==> src/rtl/cpu_pkg.sv <==
// rtl/cpu_pkg.sv - shared pipeline-control types, MDU timing defaults and hazard helpers
package cpu_pkg;

    typedef enum logic {
        ST_RUN      = 1'b0,
        ST_MDU_BUSY = 1'b1
    } hz_state_t;

    localparam int MDU_LATENCY_DEF = 4;
    localparam int MDU_CNT_W       = 4;

    // Register 0 is hard-wired zero, so a load targeting it never creates a dependency.
    function automatic logic load_use_hit(
        input logic       mem_read,
        input logic [4:0] ex_rt,
        input logic [4:0] id_rs,
        input logic [4:0] id_rt
    );
        return mem_read && (ex_rt != 5'd0) && ((ex_rt == id_rs) || (ex_rt == id_rt));
    endfunction

endpackage

==> src/rtl/hazard_ctrl_if.sv <==
// rtl/hazard_ctrl_if.sv - pipeline hazard status inputs and stall/flush control outputs
interface hazard_ctrl_if #(
    parameter int CNT_W = 16
);
    logic [4:0]       IF_ID_RS_i;
    logic [4:0]       IF_ID_RT_i;
    logic [4:0]       ID_EX_RT_i;
    logic             ID_EX_MemRead_i;
    logic             branch_taken_i;
    logic             mdu_start_i;
    logic             mem_stall_i;
    logic             stall_cnt_clr_i;
    logic             PC_write_o;
    logic             IF_ID_write_o;
    logic             IF_ID_flush_o;
    logic             ID_EX_bubble_o;
    logic             EX_hold_o;
    logic             MEM_hold_o;
    logic             busy_o;
    logic [CNT_W-1:0] stall_cnt_o;

    modport master (
        output IF_ID_RS_i, IF_ID_RT_i, ID_EX_RT_i, ID_EX_MemRead_i,
               branch_taken_i, mdu_start_i, mem_stall_i, stall_cnt_clr_i,
        input  PC_write_o, IF_ID_write_o, IF_ID_flush_o, ID_EX_bubble_o,
               EX_hold_o, MEM_hold_o, busy_o, stall_cnt_o
    );

    modport slave (
        input  IF_ID_RS_i, IF_ID_RT_i, ID_EX_RT_i, ID_EX_MemRead_i,
               branch_taken_i, mdu_start_i, mem_stall_i, stall_cnt_clr_i,
        output PC_write_o, IF_ID_write_o, IF_ID_flush_o, ID_EX_bubble_o,
               EX_hold_o, MEM_hold_o, busy_o, stall_cnt_o
    );

endinterface

==> src/rtl/mdu_timer.sv <==
// rtl/mdu_timer.sv - RUN/MDU_BUSY sequencer with a pausable hold down-counter
module mdu_timer
    import cpu_pkg::*;
#(
    parameter int LATENCY = MDU_LATENCY_DEF
) (
    input  logic      clk_i,
    input  logic      rst_n_i,
    input  logic      start_i,
    input  logic      pause_i,
    output hz_state_t state_o,
    output logic      busy_o
);

    localparam logic [MDU_CNT_W-1:0] CNT_LOAD = MDU_CNT_W'(LATENCY - 1);

    logic [MDU_CNT_W-1:0] mdu_cnt;

    // The issue cycle is itself a hold cycle, so only LATENCY-1 further cycles are counted.
    always_ff @(posedge clk_i or negedge rst_n_i) begin
        if (!rst_n_i) begin
            state_o <= ST_RUN;
            mdu_cnt <= '0;
            busy_o  <= 1'b0;
        end else if (state_o == ST_RUN) begin
            if (start_i && !pause_i && (LATENCY > 1)) begin
                state_o <= ST_MDU_BUSY;
                mdu_cnt <= CNT_LOAD;
                busy_o  <= 1'b1;
            end
        end else if (!pause_i) begin
            if (mdu_cnt == MDU_CNT_W'(1)) begin
                state_o <= ST_RUN;
                mdu_cnt <= '0;
                busy_o  <= 1'b0;
            end else begin
                mdu_cnt <= mdu_cnt - MDU_CNT_W'(1);
            end
        end
    end

endmodule

==> src/rtl/hazard_ctrl.sv <==
// rtl/hazard_ctrl.sv - prioritised stall, bubble, flush and hold control with stall counter
module hazard_ctrl
    import cpu_pkg::*;
#(
    parameter int MDU_LATENCY = MDU_LATENCY_DEF,
    parameter int CNT_W       = 16
) (
    input  logic          clk_i,
    input  logic          rst_n_i,
    hazard_ctrl_if.slave  bus
);

    localparam logic [CNT_W-1:0] CNT_MAX = '1;

    hz_state_t        state;
    logic             mdu_hold;
    logic             load_use;
    logic             pc_write;
    logic             if_id_write;
    logic             if_id_flush;
    logic             id_ex_bubble;
    logic             ex_hold;
    logic             mem_hold;
    logic [CNT_W-1:0] stall_cnt;

    mdu_timer #(
        .LATENCY (MDU_LATENCY)
    ) u_mdu_timer (
        .clk_i   (clk_i),
        .rst_n_i (rst_n_i),
        .start_i (bus.mdu_start_i),
        .pause_i (bus.mem_stall_i),
        .state_o (state),
        .busy_o  (bus.busy_o)
    );

    assign mdu_hold = (state == ST_MDU_BUSY) || bus.mdu_start_i;
    assign load_use = load_use_hit(bus.ID_EX_MemRead_i, bus.ID_EX_RT_i,
                                   bus.IF_ID_RS_i, bus.IF_ID_RT_i);

    // Reset is folded in so the pipeline free-runs while rst_n_i is low.
    always_comb begin
        pc_write     = 1'b1;
        if_id_write  = 1'b1;
        if_id_flush  = 1'b0;
        id_ex_bubble = 1'b0;
        ex_hold      = 1'b0;
        mem_hold     = 1'b0;
        if (rst_n_i) begin
            if (bus.mem_stall_i) begin
                pc_write    = 1'b0;
                if_id_write = 1'b0;
                ex_hold     = 1'b1;
                mem_hold    = 1'b1;
            end else if (mdu_hold) begin
                pc_write    = 1'b0;
                if_id_write = 1'b0;
                ex_hold     = 1'b1;
            end else if (load_use) begin
                pc_write     = 1'b0;
                if_id_write  = 1'b0;
                id_ex_bubble = 1'b1;
            end else if (bus.branch_taken_i) begin
                if_id_flush = 1'b1;
            end
        end
    end

    always_ff @(posedge clk_i or negedge rst_n_i) begin
        if (!rst_n_i) begin
            stall_cnt <= '0;
        end else if (bus.stall_cnt_clr_i) begin
            stall_cnt <= '0;
        end else if (!pc_write && (stall_cnt != CNT_MAX)) begin
            stall_cnt <= stall_cnt + CNT_W'(1);
        end
    end

    assign bus.PC_write_o     = pc_write;
    assign bus.IF_ID_write_o  = if_id_write;
    assign bus.IF_ID_flush_o  = if_id_flush;
    assign bus.ID_EX_bubble_o = id_ex_bubble;
    assign bus.EX_hold_o      = ex_hold;
    assign bus.MEM_hold_o     = mem_hold;
    assign bus.stall_cnt_o    = stall_cnt;

endmodule

==> src/flat_wrapper.sv <==
// flat-port wrapper written by rule: the top's interface ports become plain ports
module hazard_ctrl_flat import cpu_pkg::*;
#(
    parameter int MDU_LATENCY = MDU_LATENCY_DEF,
    parameter int CNT_W       = 16
)
  (clk_i, rst_n_i, bus_IF_ID_RS_i, bus_IF_ID_RT_i, bus_ID_EX_RT_i, bus_ID_EX_MemRead_i, bus_branch_taken_i, bus_mdu_start_i, bus_mem_stall_i, bus_stall_cnt_clr_i, bus_PC_write_o, bus_IF_ID_write_o, bus_IF_ID_flush_o, bus_ID_EX_bubble_o, bus_EX_hold_o, bus_MEM_hold_o, bus_busy_o, bus_stall_cnt_o);
  hazard_ctrl_if #(.CNT_W(CNT_W)) bus_i ();
  input  logic clk_i;
  input  logic rst_n_i;
  input wire logic [$bits(bus_i.IF_ID_RS_i)-1:0] bus_IF_ID_RS_i;
  input wire logic [$bits(bus_i.IF_ID_RT_i)-1:0] bus_IF_ID_RT_i;
  input wire logic [$bits(bus_i.ID_EX_RT_i)-1:0] bus_ID_EX_RT_i;
  input wire logic [$bits(bus_i.ID_EX_MemRead_i)-1:0] bus_ID_EX_MemRead_i;
  input wire logic [$bits(bus_i.branch_taken_i)-1:0] bus_branch_taken_i;
  input wire logic [$bits(bus_i.mdu_start_i)-1:0] bus_mdu_start_i;
  input wire logic [$bits(bus_i.mem_stall_i)-1:0] bus_mem_stall_i;
  input wire logic [$bits(bus_i.stall_cnt_clr_i)-1:0] bus_stall_cnt_clr_i;
  output wire logic [$bits(bus_i.PC_write_o)-1:0] bus_PC_write_o;
  output wire logic [$bits(bus_i.IF_ID_write_o)-1:0] bus_IF_ID_write_o;
  output wire logic [$bits(bus_i.IF_ID_flush_o)-1:0] bus_IF_ID_flush_o;
  output wire logic [$bits(bus_i.ID_EX_bubble_o)-1:0] bus_ID_EX_bubble_o;
  output wire logic [$bits(bus_i.EX_hold_o)-1:0] bus_EX_hold_o;
  output wire logic [$bits(bus_i.MEM_hold_o)-1:0] bus_MEM_hold_o;
  output wire logic [$bits(bus_i.busy_o)-1:0] bus_busy_o;
  output wire logic [$bits(bus_i.stall_cnt_o)-1:0] bus_stall_cnt_o;
  assign bus_i.IF_ID_RS_i = bus_IF_ID_RS_i;
  assign bus_i.IF_ID_RT_i = bus_IF_ID_RT_i;
  assign bus_i.ID_EX_RT_i = bus_ID_EX_RT_i;
  assign bus_i.ID_EX_MemRead_i = bus_ID_EX_MemRead_i;
  assign bus_i.branch_taken_i = bus_branch_taken_i;
  assign bus_i.mdu_start_i = bus_mdu_start_i;
  assign bus_i.mem_stall_i = bus_mem_stall_i;
  assign bus_i.stall_cnt_clr_i = bus_stall_cnt_clr_i;
  assign bus_PC_write_o = bus_i.PC_write_o;
  assign bus_IF_ID_write_o = bus_i.IF_ID_write_o;
  assign bus_IF_ID_flush_o = bus_i.IF_ID_flush_o;
  assign bus_ID_EX_bubble_o = bus_i.ID_EX_bubble_o;
  assign bus_EX_hold_o = bus_i.EX_hold_o;
  assign bus_MEM_hold_o = bus_i.MEM_hold_o;
  assign bus_busy_o = bus_i.busy_o;
  assign bus_stall_cnt_o = bus_i.stall_cnt_o;
  hazard_ctrl #(.MDU_LATENCY(MDU_LATENCY), .CNT_W(CNT_W)) u_core (.clk_i(clk_i), .rst_n_i(rst_n_i), .bus(bus_i));
endmodule
==> config.mk <==
export PLATFORM = ihp-sg13g2
export DESIGN_NAME = hazard_ctrl_flat
export DESIGN_NICKNAME = d
export VERILOG_FILES = /design/src/rtl/cpu_pkg.sv /design/src/rtl/hazard_ctrl_if.sv /design/src/rtl/mdu_timer.sv /design/src/rtl/hazard_ctrl.sv /design/src/flat_wrapper.sv
export SDC_FILE = /design/constraint.sdc
export NUM_CORES = 1
export LEC_CHECK = 0
export BUFFER_PORTS_ARGS = -buffer_cell sg13g2_buf_2
export CORE_MARGIN = 30
export CORE_UTILIZATION = 55
export CTS_BUF_LIST = sg13g2_buf_16
export CTS_CLUSTER_SIZE = 4
export DETAILED_ROUTE_END_ITERATION = 16
export GPL_ROUTABILITY_DRIVEN = 0
export PLACE_DENSITY = 0.82
export SLEW_MARGIN = 20
export SYNTH_ARGS = -nofsm -noshare
export SYNTH_HDL_FRONTEND = slang
export SYNTH_SLANG_ARGS = --single-unit
==> constraint.sdc <==
create_clock -name clk_i -period 1.9 [get_ports clk_i]
set_clock_uncertainty 0.2 [all_clocks]
set_input_delay 0.38 -clock clk_i [delete_from_list [all_inputs] [get_ports clk_i]]
set_output_delay 0.38 -clock clk_i [all_outputs]
set_load 0.03 [all_outputs]
==> ihp-sg13g2_excerpts/config.mk <==
# Excerpt of ihp-sg13g2/config.mk
# A value set with ?= is a default, which the design's own settings replace.
export DONT_USE_CELLS += \
sg13g2_lgcp_1 \
sg13g2_sighold \
sg13g2_slgcp_1 \
sg13g2_dfrbp_2
export IO_PLACER_V ?= Metal2
export IO_PLACER_H ?= Metal3
export MIN_ROUTING_LAYER    ?= Metal2
export MAX_ROUTING_LAYER    ?= Metal5
==> ihp-sg13g2_excerpts/tech.lef <==
# Excerpt of ihp-sg13g2/lef/sg13g2_tech.lef
LAYER Metal2
  TYPE ROUTING ;
  DIRECTION VERTICAL ;
  PITCH 0.48 ;
  WIDTH 0.20 ;
END Metal2
LAYER Metal3
  TYPE ROUTING ;
  DIRECTION HORIZONTAL ;
  PITCH 0.42 ;
  WIDTH 0.20 ;
END Metal3
LAYER Metal4
  TYPE ROUTING ;
  DIRECTION VERTICAL ;
  PITCH 0.48 ;
  WIDTH 0.20 ;
END Metal4
LAYER Metal5
  TYPE ROUTING ;
  DIRECTION HORIZONTAL ;
  PITCH 0.42 ;
  WIDTH 0.20 ;
END Metal5
# Excerpt of ihp-sg13g2/lef/sg13g2_stdcell.lef
SITE CoreSite
  CLASS CORE ;
  SIZE 0.48 BY 3.78 ;
END CoreSite
==> ihp-sg13g2_excerpts/setRC.tcl <==
# Excerpt of ihp-sg13g2/setRC.tcl
# Resistance in kohm and capacitance in pF, per um of wire. Final timing uses extracted values instead.
set_layer_rc -layer Metal2 -resistance 2.53519E-03 -capacitance 1.69121E-04
set_layer_rc -layer Metal3 -resistance 1.54329E-03 -capacitance 1.82832E-04
set_layer_rc -layer Metal4 -resistance 6.31424E-04 -capacitance 1.66454E-04
set_layer_rc -layer Metal5 -resistance 6.84051E-04 -capacitance 8.57431E-05
set_wire_rc -signal -resistance 2.07259E-03 -capacitance 1.73072E-04
set_wire_rc -clock -resistance 2.48603E-03 -capacitance 1.44812E-04
==> ihp-sg13g2_excerpts/cells.lib <==
/* Excerpt of the cell library that the flow read, with its values unchanged. It holds, for a
   selection of cell families, the type with the most total area after synthesis of run 1. Some
   cells of the worst setup path after layout of run 1 are included. Delay tables are given for some
   arcs of that path, cut to the rows and columns near its slews and loads. Of an arc's conditions,
   only those that set its delay on the path are kept. Everything else is left out. */
/* ihp-sg13g2/lib/sg13g2_stdcell_typ_1p20V_25C.lib */
library (sg13g2_stdcell_typ_1p20V_25C) {
  delay_model : table_lookup;
  capacitive_load_unit (1,pf);
  leakage_power_unit : "1pW";
  time_unit : "1ns";
  voltage_unit : "1V";
  input_threshold_pct_fall : 50;
  input_threshold_pct_rise : 50;
  nom_temperature : 25;
  nom_voltage : 1.2;
  output_threshold_pct_fall : 50;
  output_threshold_pct_rise : 50;
  slew_lower_threshold_pct_fall : 20;
  slew_lower_threshold_pct_rise : 20;
  slew_upper_threshold_pct_fall : 80;
  slew_upper_threshold_pct_rise : 80;
  operating_conditions (sg13g2_stdcell_typ_1p20V_25C) {
    process : 1;
    temperature : 25;
    voltage : 1.2;
  }
  lu_table_template (TIMING_DELAY_7x7ds1) {
    variable_1 : input_net_transition;
    variable_2 : total_output_net_capacitance;
  }
  cell (sg13g2_a22oi_1) {
    area : 10.8486;
    pin (Y) {
      direction : "output";
      function : "!((A1*A2)+(B1*B2))";
      timing () {
        related_pin : "A2";
        timing_sense : negative_unate;
        timing_type : combinational;
        when : "(A1 * B1)";
        cell_rise (TIMING_DELAY_7x7ds1) {
          index_1 ("0.0186, 0.0966, 0.174");
          index_2 ("0.001, 0.0234, 0.039");
          values ( \
            "0.0613914, 0.19217, 0.281642", \
            "0.0914372, 0.225951, 0.315976", \
            "0.110246, 0.254308, 0.345001" \
          );
        }
      }
    }
    pin (A1) {
      direction : "input";
      capacitance : 0.00310361;
      rise_capacitance : 0.00308057;
      fall_capacitance : 0.00312665;
    }
    pin (A2) {
      direction : "input";
      capacitance : 0.00309569;
      rise_capacitance : 0.00314706;
      fall_capacitance : 0.00304433;
    }
    pin (B1) {
      direction : "input";
      capacitance : 0.00303787;
      rise_capacitance : 0.00317505;
      fall_capacitance : 0.0029007;
    }
    pin (B2) {
      direction : "input";
      capacitance : 0.00301539;
      rise_capacitance : 0.00307879;
      fall_capacitance : 0.002952;
    }
  }
  cell (sg13g2_buf_1) {
    area : 7.2576;
    pin (X) {
      direction : "output";
      function : "A";
      timing () {
        related_pin : "A";
        timing_sense : positive_unate;
        timing_type : combinational;
        cell_rise (TIMING_DELAY_7x7ds1) {
          index_1 ("0.174, 0.3294, 0.6408");
          index_2 ("0.001, 0.0234, 0.039");
          values ( \
            "0.103788, 0.170779, 0.214343", \
            "0.132908, 0.202704, 0.246186", \
            "0.172056, 0.249008, 0.292117" \
          );
        }
      }
    }
    pin (A) {
      direction : "input";
      capacitance : 0.00226339;
      rise_capacitance : 0.00229273;
      fall_capacitance : 0.00223405;
    }
  }
  cell (sg13g2_buf_2) {
    area : 9.072;
    pin (X) {
      direction : "output";
      function : "A";
      timing () {
        related_pin : "A";
        timing_sense : positive_unate;
        timing_type : combinational;
        cell_rise (TIMING_DELAY_7x7ds1) {
          index_1 ("0.0186, 0.0966");
          index_2 ("0.001, 0.0468, 0.078");
          values ( \
            "0.0560683, 0.126202, 0.169967", \
            "0.0935084, 0.164723, 0.20844" \
          );
        }
      }
    }
    pin (A) {
      direction : "input";
      capacitance : 0.00261926;
      rise_capacitance : 0.002663;
      fall_capacitance : 0.00257552;
    }
  }
  cell (sg13g2_dfrbpq_1) {
    area : 48.9888;
    cell_leakage_power : 510.516;
    pin (Q) {
      direction : "output";
      function : "IQ";
    }
    pin (CLK) {
      direction : "input";
      capacitance : 0.00276968;
      rise_capacitance : 0.00296935;
      fall_capacitance : 0.00253673;
    }
    pin (D) {
      direction : "input";
      capacitance : 0.00141962;
      rise_capacitance : 0.00140953;
      fall_capacitance : 0.00142972;
    }
    pin (RESET_B) {
      direction : "input";
      capacitance : 0.00508666;
      rise_capacitance : 0.00509659;
      fall_capacitance : 0.00507838;
    }
    ff (IQ,IQN) {
      clear : "RESET_B'";
      clocked_on : "CLK";
      next_state : "D";
    }
  }
  cell (sg13g2_mux2_1) {
    area : 18.144;
    cell_leakage_power : 246.339;
    pin (X) {
      direction : "output";
      function : "(!S*A0)+(S*A1)";
    }
    pin (A0) {
      direction : "input";
      capacitance : 0.00278055;
      rise_capacitance : 0.00282301;
      fall_capacitance : 0.00273808;
    }
    pin (A1) {
      direction : "input";
      capacitance : 0.00288461;
      rise_capacitance : 0.0029269;
      fall_capacitance : 0.00284232;
    }
    pin (S) {
      direction : "input";
      capacitance : 0.00505031;
      rise_capacitance : 0.00509659;
      fall_capacitance : 0.00500403;
    }
  }
  cell (sg13g2_nand4_1) {
    area : 10.8864;
    cell_leakage_power : 91.5718;
    pin (Y) {
      direction : "output";
      function : "!(A*B*C*D)";
    }
    pin (A) {
      direction : "input";
      capacitance : 0.00287103;
      rise_capacitance : 0.00290247;
      fall_capacitance : 0.00283958;
    }
    pin (B) {
      direction : "input";
      capacitance : 0.00301034;
      rise_capacitance : 0.00310698;
      fall_capacitance : 0.00291369;
    }
    pin (C) {
      direction : "input";
      capacitance : 0.00302907;
      rise_capacitance : 0.00313842;
      fall_capacitance : 0.00291972;
    }
    pin (D) {
      direction : "input";
      capacitance : 0.00299934;
      rise_capacitance : 0.00312127;
      fall_capacitance : 0.00287742;
    }
  }
  cell (sg13g2_nor2_1) {
    area : 7.2576;
    cell_leakage_power : 82.9235;
    pin (Y) {
      direction : "output";
      function : "!(A+B)";
    }
    pin (A) {
      direction : "input";
      capacitance : 0.00304068;
      rise_capacitance : 0.00301218;
      fall_capacitance : 0.00306918;
    }
    pin (B) {
      direction : "input";
      capacitance : 0.00291906;
      rise_capacitance : 0.00299277;
      fall_capacitance : 0.00284534;
    }
  }
  cell (sg13g2_nor2b_1) {
    area : 9.072;
    pin (Y) {
      direction : "output";
      function : "!(A+!B_N)";
      timing () {
        related_pin : "A";
        timing_sense : negative_unate;
        timing_type : combinational;
        cell_fall (TIMING_DELAY_7x7ds1) {
          index_1 ("0.0186, 0.0966, 0.174");
          index_2 ("0.001, 0.0234");
          values ( \
            "0.0218649, 0.0737125", \
            "0.0430792, 0.119788", \
            "0.0544813, 0.15415" \
          );
        }
      }
    }
    pin (A) {
      direction : "input";
      capacitance : 0.00292348;
      rise_capacitance : 0.00299738;
      fall_capacitance : 0.00284958;
    }
    pin (B_N) {
      direction : "input";
      capacitance : 0.00226593;
      rise_capacitance : 0.00229613;
      fall_capacitance : 0.00223574;
    }
  }
  cell (sg13g2_nor3_1) {
    area : 9.072;
    pin (Y) {
      direction : "output";
      function : "!(A+B+C)";
      timing () {
        related_pin : "B";
        timing_sense : negative_unate;
        timing_type : combinational;
        cell_rise (TIMING_DELAY_7x7ds1) {
          index_1 ("0.0186, 0.0966, 0.174");
          index_2 ("0.001, 0.0234, 0.039");
          values ( \
            "0.0713288, 0.270165, 0.406929", \
            "0.0964829, 0.298894, 0.436026", \
            "0.112423, 0.325133, 0.462346" \
          );
        }
      }
    }
    pin (A) {
      direction : "input";
      capacitance : 0.00301098;
      rise_capacitance : 0.00297013;
      fall_capacitance : 0.00305182;
    }
    pin (B) {
      direction : "input";
      capacitance : 0.00302226;
      rise_capacitance : 0.00301265;
      fall_capacitance : 0.00303188;
    }
    pin (C) {
      direction : "input";
      capacitance : 0.00289876;
      rise_capacitance : 0.00297618;
      fall_capacitance : 0.00282134;
    }
  }
  cell (sg13g2_nor3_2) {
    area : 16.3296;
    pin (Y) {
      direction : "output";
      function : "!(A+B+C)";
      timing () {
        related_pin : "B";
        timing_sense : negative_unate;
        timing_type : combinational;
        cell_fall (TIMING_DELAY_7x7ds1) {
          index_1 ("0.0186, 0.0966, 0.174");
          index_2 ("0.001, 0.0468");
          values ( \
            "0.0259962, 0.0790378", \
            "0.0530125, 0.125909", \
            "0.0680966, 0.161696" \
          );
        }
      }
    }
    pin (A) {
      direction : "input";
      capacitance : 0.00575969;
      rise_capacitance : 0.00569391;
      fall_capacitance : 0.00582547;
    }
    pin (B) {
      direction : "input";
      capacitance : 0.0057518;
      rise_capacitance : 0.00575015;
      fall_capacitance : 0.00575344;
    }
    pin (C) {
      direction : "input";
      capacitance : 0.00557185;
      rise_capacitance : 0.00574315;
      fall_capacitance : 0.00540054;
    }
  }
  cell (sg13g2_o21ai_1) {
    area : 9.072;
    cell_leakage_power : 126.64;
    pin (Y) {
      direction : "output";
      function : "!((A1+A2)*B1)";
    }
    pin (A1) {
      direction : "input";
      capacitance : 0.00337155;
      rise_capacitance : 0.00346418;
      fall_capacitance : 0.00327892;
    }
    pin (A2) {
      direction : "input";
      capacitance : 0.0033406;
      rise_capacitance : 0.00352754;
      fall_capacitance : 0.00315366;
    }
    pin (B1) {
      direction : "input";
      capacitance : 0.00320963;
      rise_capacitance : 0.00329962;
      fall_capacitance : 0.00311964;
    }
  }
  cell (sg13g2_xor2_1) {
    area : 14.5152;
    pin (X) {
      direction : "output";
      function : "(A^B)";
      timing () {
        related_pin : "A";
        timing_sense : positive_unate;
        timing_type : combinational;
        when : "!B";
        cell_rise (TIMING_DELAY_7x7ds1) {
          index_1 ("0.0186, 0.0966");
          index_2 ("0.001, 0.0234");
          values ( \
            "0.0718354, 0.20564", \
            "0.108702, 0.241829" \
          );
        }
      }
    }
    pin (A) {
      direction : "input";
      capacitance : 0.00574527;
      rise_capacitance : 0.00581365;
      fall_capacitance : 0.00567688;
    }
    pin (B) {
      direction : "input";
      capacitance : 0.00513561;
      rise_capacitance : 0.00521677;
      fall_capacitance : 0.00505445;
    }
  }
}
==> Cells and area after synthesis of run 1, for the excerpt's cell types <==
{ "synth_cell_usage": {"columns": ["cell_type", "n", "total_area_um2"], "rows": [
  ["dfrbpq_1", 22, 1077.8],
  ["mux2_1", 15, 272.2],
  ["nand4_1", 25, 272.2],
  ["o21ai_1", 20, 181.4],
  ["nor2_1", 20, 145.2],
  ["xor2_1", 10, 145.2],
  ["nor2b_1", 14, 127.0],
  ["buf_1", 11, 79.8],
  ["nor3_1", 7, 63.5],
  ["a22oi_1", 4, 43.4],
  ["buf_2", 2, 18.1],
  ["nor3_2", 1, 16.3],
  ["other types (14)", 58, 529.8],
  ["total", 209, 2971.8]
]} }

==> Worst setup path after layout of run 1, arc by arc <==
Loads are pin plus wire capacitance. Wire resistance can move a delay away from a plain table lookup.
{ "layout_launch": {"path_type": "input to output", "port_arrival_ns": 0.3800} }
{ "layout_path_arcs": {"columns": ["cell_type", "arc", "edge_in_out", "input_wire_delay_ns", "in_slew_ns", "output_load_pF", "cell_delay_ns"], "rows": [
  ["buf_2", "A to X", "rise to rise", 0.0001, 0.0001, 0.0186, 0.0739],
  ["xor2_1", "A to X", "rise to rise", 0.0002, 0.0471, 0.0076, 0.1245],
  ["nor3_2", "B to Y", "rise to fall", 0.0001, 0.0885, 0.0044, 0.0554],
  ["a22oi_1", "A2 to Y", "fall to rise", 0.0000, 0.0349, 0.0247, 0.2063],
  ["buf_1", "A to X", "rise to rise", 0.0006, 0.2353, 0.0079, 0.1363],
  ["nor2b_1", "A to Y", "rise to fall", 0.0001, 0.0476, 0.0049, 0.0403],
  ["nor3_1", "B to Y", "fall to rise", 0.0000, 0.0309, 0.0035, 0.0973],
  ["buf_2", "A to X", "rise to rise", 0.0000, 0.0862, 0.0357, 0.1420]
]} }
{ "layout_capture": {"t_arrival_ns": 1.2578, "required_time_ns": 1.3200, "path_slack_ns": 0.0622} }

==> results of run 1 <==
-- sequential cells by signal (all words and copies together) (netlist names) --
| name | flops |
|---|---|
| u_core.bus.stall_cnt_o | 16 |
| u_core.u_mdu_timer.busy_o | 1 |
| u_core.u_mdu_timer.mdu_cnt | 4 |
| u_core.u_mdu_timer.state_o | 1 |
-- worst reg2reg max path, stage delays in order (launching register included) --
cell and delay (ns):
dfrbpq_1 0.23, nand4_1 0.28, nor3_2 0.18, buf_1 0.20
nand4_1 0.15, o21ai_1 0.16, mux2_1 0.19
-- Yosys cell counts, drive strengths merged --
library cell / n / share of area
nor4: 4 / 0.015
and4: 5 / 0.024
o21ai: 20 / 0.061
a21o: 1 / 0.0043
a21oi: 4 / 0.012
or2: 1 / 0.0031
nand2: 8 / 0.020
nor2: 20 / 0.049
xor2: 10 / 0.049
mux2: 15 / 0.092
nand2b: 3 / 0.0092
nand3: 8 / 0.024
and3: 2 / 0.0085
or3: 1 / 0.0043
nor2b: 14 / 0.043
or4: 1 / 0.0055
inv: 12 / 0.022
and2: 7 / 0.021
nand4: 25 / 0.092
buf: 13 / 0.033
a221oi: 1 / 0.0049
a22oi: 4 / 0.015
dfrbpq: 22 / 0.36
nor3: 8 / 0.027
-- metal layers --
layer   vias to the layer above  track usage  part of all wire
Metal5                        -            0                 0
Metal4                        0            0             0.038
Metal3                       49       0.0799              0.45
Metal2                      749        0.128              0.52
Metal1                      902            -                 -
-- where the power goes --
part           internal [W]  total, W  switching [W]
Sequential         0.000697  0.000733      0.0000357
Clock              0.000386  0.000528       0.000142
Combinational     0.0000857  0.000195       0.000109
-- kinds of logic after synthesis --
logic type,count (synthesis)
simple gates,107
mux,15
buf+inv,25
compound gates,30
flops,22
xor+xnor,10
-- layout make-up --
cell class / count / area share
Clock buffer: 5 / 0.0606
Clock inverter: 2 / 0.00291
Inverter: 12 / 0.0179
Multi-Input combinational cell: 162 / 0.464
Sequential cell: 22 / 0.288
Timing Repair Buffer: 74 / 0.166
-- worst min path at each step --
stage	end	slack (ns)	cells after the start
after global routing	u_core.u_mdu_timer.busy_o$_DFFE_PN0P_	0.13	2
after CTS	u_core.u_mdu_timer.busy_o$_DFFE_PN0P_	0.09	2
after floorplan	u_core.u_mdu_timer.mdu_cnt[0]$_DFFE_PN0P_	0.11	2
after detailed placement	u_core.u_mdu_timer.busy_o$_DFFE_PN0P_	0.09	2
after global placement	u_core.u_mdu_timer.busy_o$_DFFE_PN0P_	0.08	2
final	u_core.u_mdu_timer.busy_o$_DFFE_PN0P_	0.09	2
-- metrics by stage --
stage	setup slack (ns)	util	total power [W]	hold slack [ns]	setup TNS [ns]
2_1_floorplan	0.0147	-	0.000853	0.114	0
3_3_place_gp	0.0626	0.662	0.000923	0.0794	0
3_5_place_dp	0.0391	0.662	0.000929	0.0886	0
4_1_cts	0.0399	0.707	0.00146	0.0943	0
5_1_grt	-0.00290	0.714	0.00151	0.130	-0.00290
6_report	0.0622	0.714	0.00146	0.0934	0
-- timing repair --
item / 4_1_cts / 5_1_grt
setup buffers: 0 / 4
endpoints found under the setup margin: 0 / 3
resized for setup: 0 / 1
==> metrics.csv, run 1 <==
stage,metric,value,unit
status,outcome,"complete, no violations",
critical_path,critical path data required time,1.32,ns
critical_path,Crit path max-delay family,buffers and inverters,
floorplan,io pins,45,
floorplan,chip width,134,um
critical_path,FF-to-FF setup slack,0.21,ns
timing,"Hold Violations, Final",0,
routing,routed len/inst,24.6,um
timing,Slew HR,0.874,
cts,cts hold-fix bufs,0,
hold_path,min-delay src,u_core.u_mdu_timer.busy_o$_DFFE_PN0P_,
logic_synthesis,XOR/XNOR Fraction of Synth Area,0.0488,
placement,Placed Area,3470,um2
critical_path,Setup crit end,bus_IF_ID_flush_o,
routing,ANT nets after route,0,
logic_synthesis,sequential cell area fraction in the yosys report,0.363,
timing,final worst path period share,0.967,
critical_path,CP max FO,5,
cells_and_area,area grow syn2layout,25.9,%
logic_synthesis,cells after synthesis,209,
floorplan,Core Region,5240,um2
cts,TritonCTS Sinks,22,
placement,placed insts,266,
critical_path,CP max stage cell,a22oi_1,
cts,"Reg clk slew, reported paths",0.02,ns
cts,CTS tree,built,
routing,routed wl Metal3,3040,um
global_route,initial antenna violation count,0,
critical_path,reg-to-reg startpoint,u_core.bus.stall_cnt_o[1]$_DFFE_PN0P_,
routing,1st-pass router iterations,4,
routing,drt total wl,6810,um
cells_and_area,share of layout cells above drive strength 1,0.202,
floorplan,number of cell rows,19,
floorplan,Die Area,17800,um2
floorplan,Starting Density,0.567,
placement,PortBufs,44,
critical_path,CP arrival,1.26,ns
logic_synthesis,library cells used by synthesis,26,
hold_path,Hold/Removal Path Class,register to register,
critical_path,Setup crit end kind,primary output,
cells_and_area,"most common cell after layout, fill and taps aside",buf_2,
routing,wire length on Metal2,3520,um
power_and_ir_drop,Leak Pwr,116,nW
routing,DR vias,1700,
critical_path,cell mode on critical path,buf_2,
timing,crit path time final,1.84,ns
global_route,Total GRT Usage,0.0507,
global_route,largest net degree at the start of global routing,9,
logic_synthesis,mux contribution to synthesized area,0.0916,
timing,Worst-Margin Slew,0.316,ns
routing,Remaining DRCs,0,
logic_synthesis,Mapped Area,2970,um2
cells_and_area,Multi-input gate area,1740,um2
cts,CTS root buf,buf_16,
power_and_ir_drop,Pwr Density,389,nW/um2
global_route,vias in the first global route,1665,
timing,max-slew violations,0,
timing,# setup viols final,0,
logic_synthesis,Simple-Gate Fraction of Synth Area,0.345,
critical_path,worst-case reg-to-reg path depth,6,
critical_path,CP startpoint,bus_ID_EX_RT_i[0],
job,max-cap check violation count,0,
logic_synthesis,Yosys reg bits,22,
routing,vias per cell,6.14,
critical_path,Worst R2R End,u_core.bus.stall_cnt_o[11]$_DFFE_PN0P_,
cells_and_area,most frequent cells in the layout,"buf_2, buf_1, nand4_1, dfrbpq_1",
cells_and_area,# fillers,249,
critical_path,crit-path max cell delay,0.21,ns
global_route,first-pass GRT wire length,10100,um
power_and_ir_drop,Worst VDD drop,3.19,mV
cts,Clock Latency Late Sink,0.13,ns
logic_synthesis,syn_nets,231,
cts,clock buffer depth,2,
cells_and_area,Final Net Count,299,
floorplan,tap cells,0,
critical_path,startpoint types,primary input,
timing,max-fanout violation count,0,
logic_synthesis,Yosys Warn Count,1,
critical_path,CP Cell Sequence,buf_2 -> xor2_1 -> nor3_2 -> a22oi_1 -> buf_1 -> nor2b_1 -> nor3_1 -> buf_2,
routing,Metal4 routed WL,257,um
critical_path,Crit Path Category,primary input to primary output,
critical_path,Crit path buffers/inverters,3,
timing,max frequency,544,MHz
logic_synthesis,largest family of logic cells by synthesized area,simple AND/OR/NAND/NOR gates,
floorplan,Die Y,134,um
logic_synthesis,compound-cell area share of the yosys netlist,0.0970,
routing,drt initial violations,89,
placement,DP Wirelength,5410,um
cells_and_area,Post-Layout Cell Count,277,
cells_and_area,flip-flop and latch area,1080,um2
critical_path,Crit. path cell count,8,
global_route,total grt overflow,0,
cts,TritonCTS Buffers,5,
cells_and_area,diode count,0,
cells_and_area,finished layout cell area,3740,um2
cts,H-tree levels,2,
logic_synthesis,Mapped Avg Cell Area,14.2,um2
Note: power is estimated with default switching activity, not from simulation.
==> run 2, diff against run 1 <==
==> constraint.sdc (replaced) <==
create_clock -name clk_i -period 1.7 [get_ports clk_i]
set_clock_uncertainty 0.2 [all_clocks]
set_input_delay 0.34 -clock clk_i [delete_from_list [all_inputs] [get_ports clk_i]]
set_output_delay 0.34 -clock clk_i [all_outputs]
set_load 0.03 [all_outputs]
==> metrics.csv, run 2 (same netlist as run 1, synthesis figures left out) <==
stage,metric,value,unit
global_route,global routing's busiest layer,Metal2,
timing,max frequency,585,MHz
global_route,Metal2 Resource Use GR,0.166,
global_route,total grt overflow,0,
status,violated checks,setup timing,
power_and_ir_drop,Sw Share,0.205,
routing,Remaining DRCs,0,
hold_path,Hold Path Stages,2,
power_and_ir_drop,Comb pwr share,0.150,
cells_and_area,Layout Utilization,0.755,
critical_path,crit-path max cell delay,0.15,ns
hold_path,min-delay src,u_core.u_mdu_timer.busy_o$_DFFE_PN0P_,
power_and_ir_drop,NetSw,0.000341,W
critical_path,Crit path buffers/inverters,4,
hold_path,Hold/Removal Path Class,register to register,
global_route,initial antenna violation count,0,
critical_path,CP Cell Sequence,buf_2 -> xor2_1 -> nor3_2 -> a22oi_1 -> buf_8 -> o21ai_1 -> inv_2 -> buf_8,
cells_and_area,"most common cell after layout, fill and taps aside",buf_2,
critical_path,Crit Path Category,primary input to primary output,
power_and_ir_drop,Pwr Density,421,nW/um2
placement,DP Wirelength,5490,um
global_route,first-pass GRT wire length,11300,um
power_and_ir_drop,sequential power share,0.493,
timing,Worst-Margin Slew,0.330,ns
power_and_ir_drop,Worst VDD drop,3.25,mV
status,outcome,finished with violations,
routing,drt total wl,7370,um
global_route,Total GRT Usage,0.0566,
floorplan,Die Area,17800,um2
cts,CTS tree,built,
cts,CTS root buf,buf_16,
floorplan,tap cells,0,
floorplan,Core Region,5240,um2
floorplan,Die Y,134,um
timing,final setup TNS,-0.0184,ns
critical_path,FF-to-FF setup slack,0.13,ns
routing,routed len/inst,26.1,um
timing,RSZ-0062 raised after global routing,yes,
placement,PortBufs,44,
cts,H-tree levels,2,
critical_path,reg-to-reg startpoint,u_core.bus.stall_cnt_o[5]$_DFFE_PN0P_,
routing,1st-pass router iterations,4,
routing,ANT nets after route,0,
timing,max-slew violations,0,
critical_path,startpoint types,primary input,
cells_and_area,flip-flop and latch area,1080,um2
timing,final worst path period share,1.01,
placement,Placed Area,3540,um2
placement,placed insts,273,
hold_path,Hold Path Sink,u_core.u_mdu_timer.busy_o$_DFFE_PN0P_,
global_route,Metal3 usage,0.0715,
critical_path,CP max stage cell,o21ai_1,
cells_and_area,share of layout cells above drive strength 1,0.227,
cts,clock buffer depth,2,
cells_and_area,Multi-input gate area,1760,um2
cells_and_area,# fillers,237,
power_and_ir_drop,Leak Pwr,109,nW
floorplan,number of cell rows,19,
timing,crit path time final,1.71,ns
cells_and_area,diode count,0,
floorplan,chip width,134,um
global_route,largest net degree at the start of global routing,9,
power_and_ir_drop,Internal Dissipation,0.00132,W
floorplan,Starting Density,0.567,
global_route,vias in the first global route,1740,
critical_path,Setup crit end kind,primary output,
global_route,Metal4 usage,0,
routing,vias per cell,6.29,
cells_and_area,most frequent cells in the layout,"buf_2, buf_1, nand4_1, dfrbpq_1, o21ai_1",
critical_path,CP startpoint,bus_IF_ID_RS_i[0],
timing,Slew HR,0.868,
cts,"Reg clk slew, reported paths",0.02,ns
cts,Clock Latency Late Sink,0.13,ns
timing,Final Hold Slack,0.0964,ns
cells_and_area,area grow syn2layout,33.1,%
cells_and_area,Final Net Count,304,
timing,"Hold Violations, Final",0,
cells_and_area,Post-Layout Cell Count,282,
job,max-cap check violation count,0,
timing,max-fanout violation count,0,
timing,# setup viols final,2,
routing,DR vias,1773,
timing,Final WS setup,-0.0108,ns
critical_path,Worst R2R End,u_core.bus.stall_cnt_o[3]$_DFFE_PN0P_,
critical_path,CP max FO,4,
critical_path,worst-case reg-to-reg path depth,6,
cts,TritonCTS Buffers,5,
critical_path,cell mode on critical path,buf_8,
routing,drt initial violations,114,
cts,TritonCTS Sinks,22,
critical_path,critical path data required time,1.16,ns
critical_path,Crit path max-delay family,buffers and inverters,
critical_path,CP arrival,1.17,ns
floorplan,io pins,45,
cts,cts hold-fix bufs,0,
power_and_ir_drop,Clock power frac,0.357,
cells_and_area,Largest register FFs,16,
cells_and_area,finished layout cell area,3960,um2
run 2: changes by cell type in the layout (fill, tap and decap cells not counted), moves of 2 or more:
cell,change
buf_2,-3
buf_16,+2
nor3_1,-2
nor3_2,+2
buf_8,+5
run 2: metrics by stage:
stage               total power (W)  setup slack [ns]
finish                      0.00167           -0.0108
floorplan                  0.000954           -0.0907
global placement            0.00104           -0.0122
CTS                         0.00166          -0.00206
global route                0.00172           -0.0550
detailed placement          0.00105           -0.0379
run 2: power groups by stage:
stage,Clock [W],Sequential [W],Combinational [W]
global route,0.000616,0.000826,0.000274
global placement,0,0.000817,0.000218
finish,0.000595,0.000821,0.000249
floorplan,0,0.000832,0.000122
CTS,0.000598,0.000819,0.000242
detailed placement,0,0.000822,0.000224
run 2: cell type report:
cell class | count | area share
Multi-Input combinational cell | 162 | 0.445
Sequential cell | 22 | 0.272
Timing Repair Buffer | 79 | 0.205
Clock buffer | 5 | 0.0573
Inverter | 12 | 0.0170
Clock inverter | 2 | 0.00275
run 2: worst max-delay path by stage:
stage | cells past startpoint | endpoint | slack, ns
6_report | 8 | bus_IF_ID_write_o | -0.01
5_1_grt | 8 | bus_IF_ID_write_o | -0.06
4_1_cts | 8 | bus_IF_ID_write_o | -0.002
3_5_place_dp | 8 | u_core.bus.stall_cnt_o[10]$_DFFE_PN0P_ | -0.04
3_3_place_gp | 8 | u_core.bus.stall_cnt_o[9]$_DFFE_PN0P_ | -0.01
2_1_floorplan | 5 | bus_IF_ID_flush_o | -0.09
run 2: worst register-to-register path: cells and delay by family (launching register included):
| kind | cells | stage delay (ns) |
|---|---|---|
| buffers and inverters | 1 | 0.14 |
| muxes | 1 | 0.14 |
| AOI/OAI and AO/OA | 1 | 0.08 |
| and+or+nand+nor | 3 | 0.66 |
| DFF | 1 | 0.22 |
run 2: repair_timing:
action	in CTS	in global routing
hold endpoints to repair	0	0
setup buffers	2	0
setup endpoints to repair	2	10
resized for setup	9	7
pin swaps	5	10
run 2: per-layer routing:
layer | part of all wire | wire length [um]
Metal5 | 0 | 0
Metal3 | 0.35 | 2600
Metal2 | 0.61 | 4490
Metal4 | 0.037 | 276
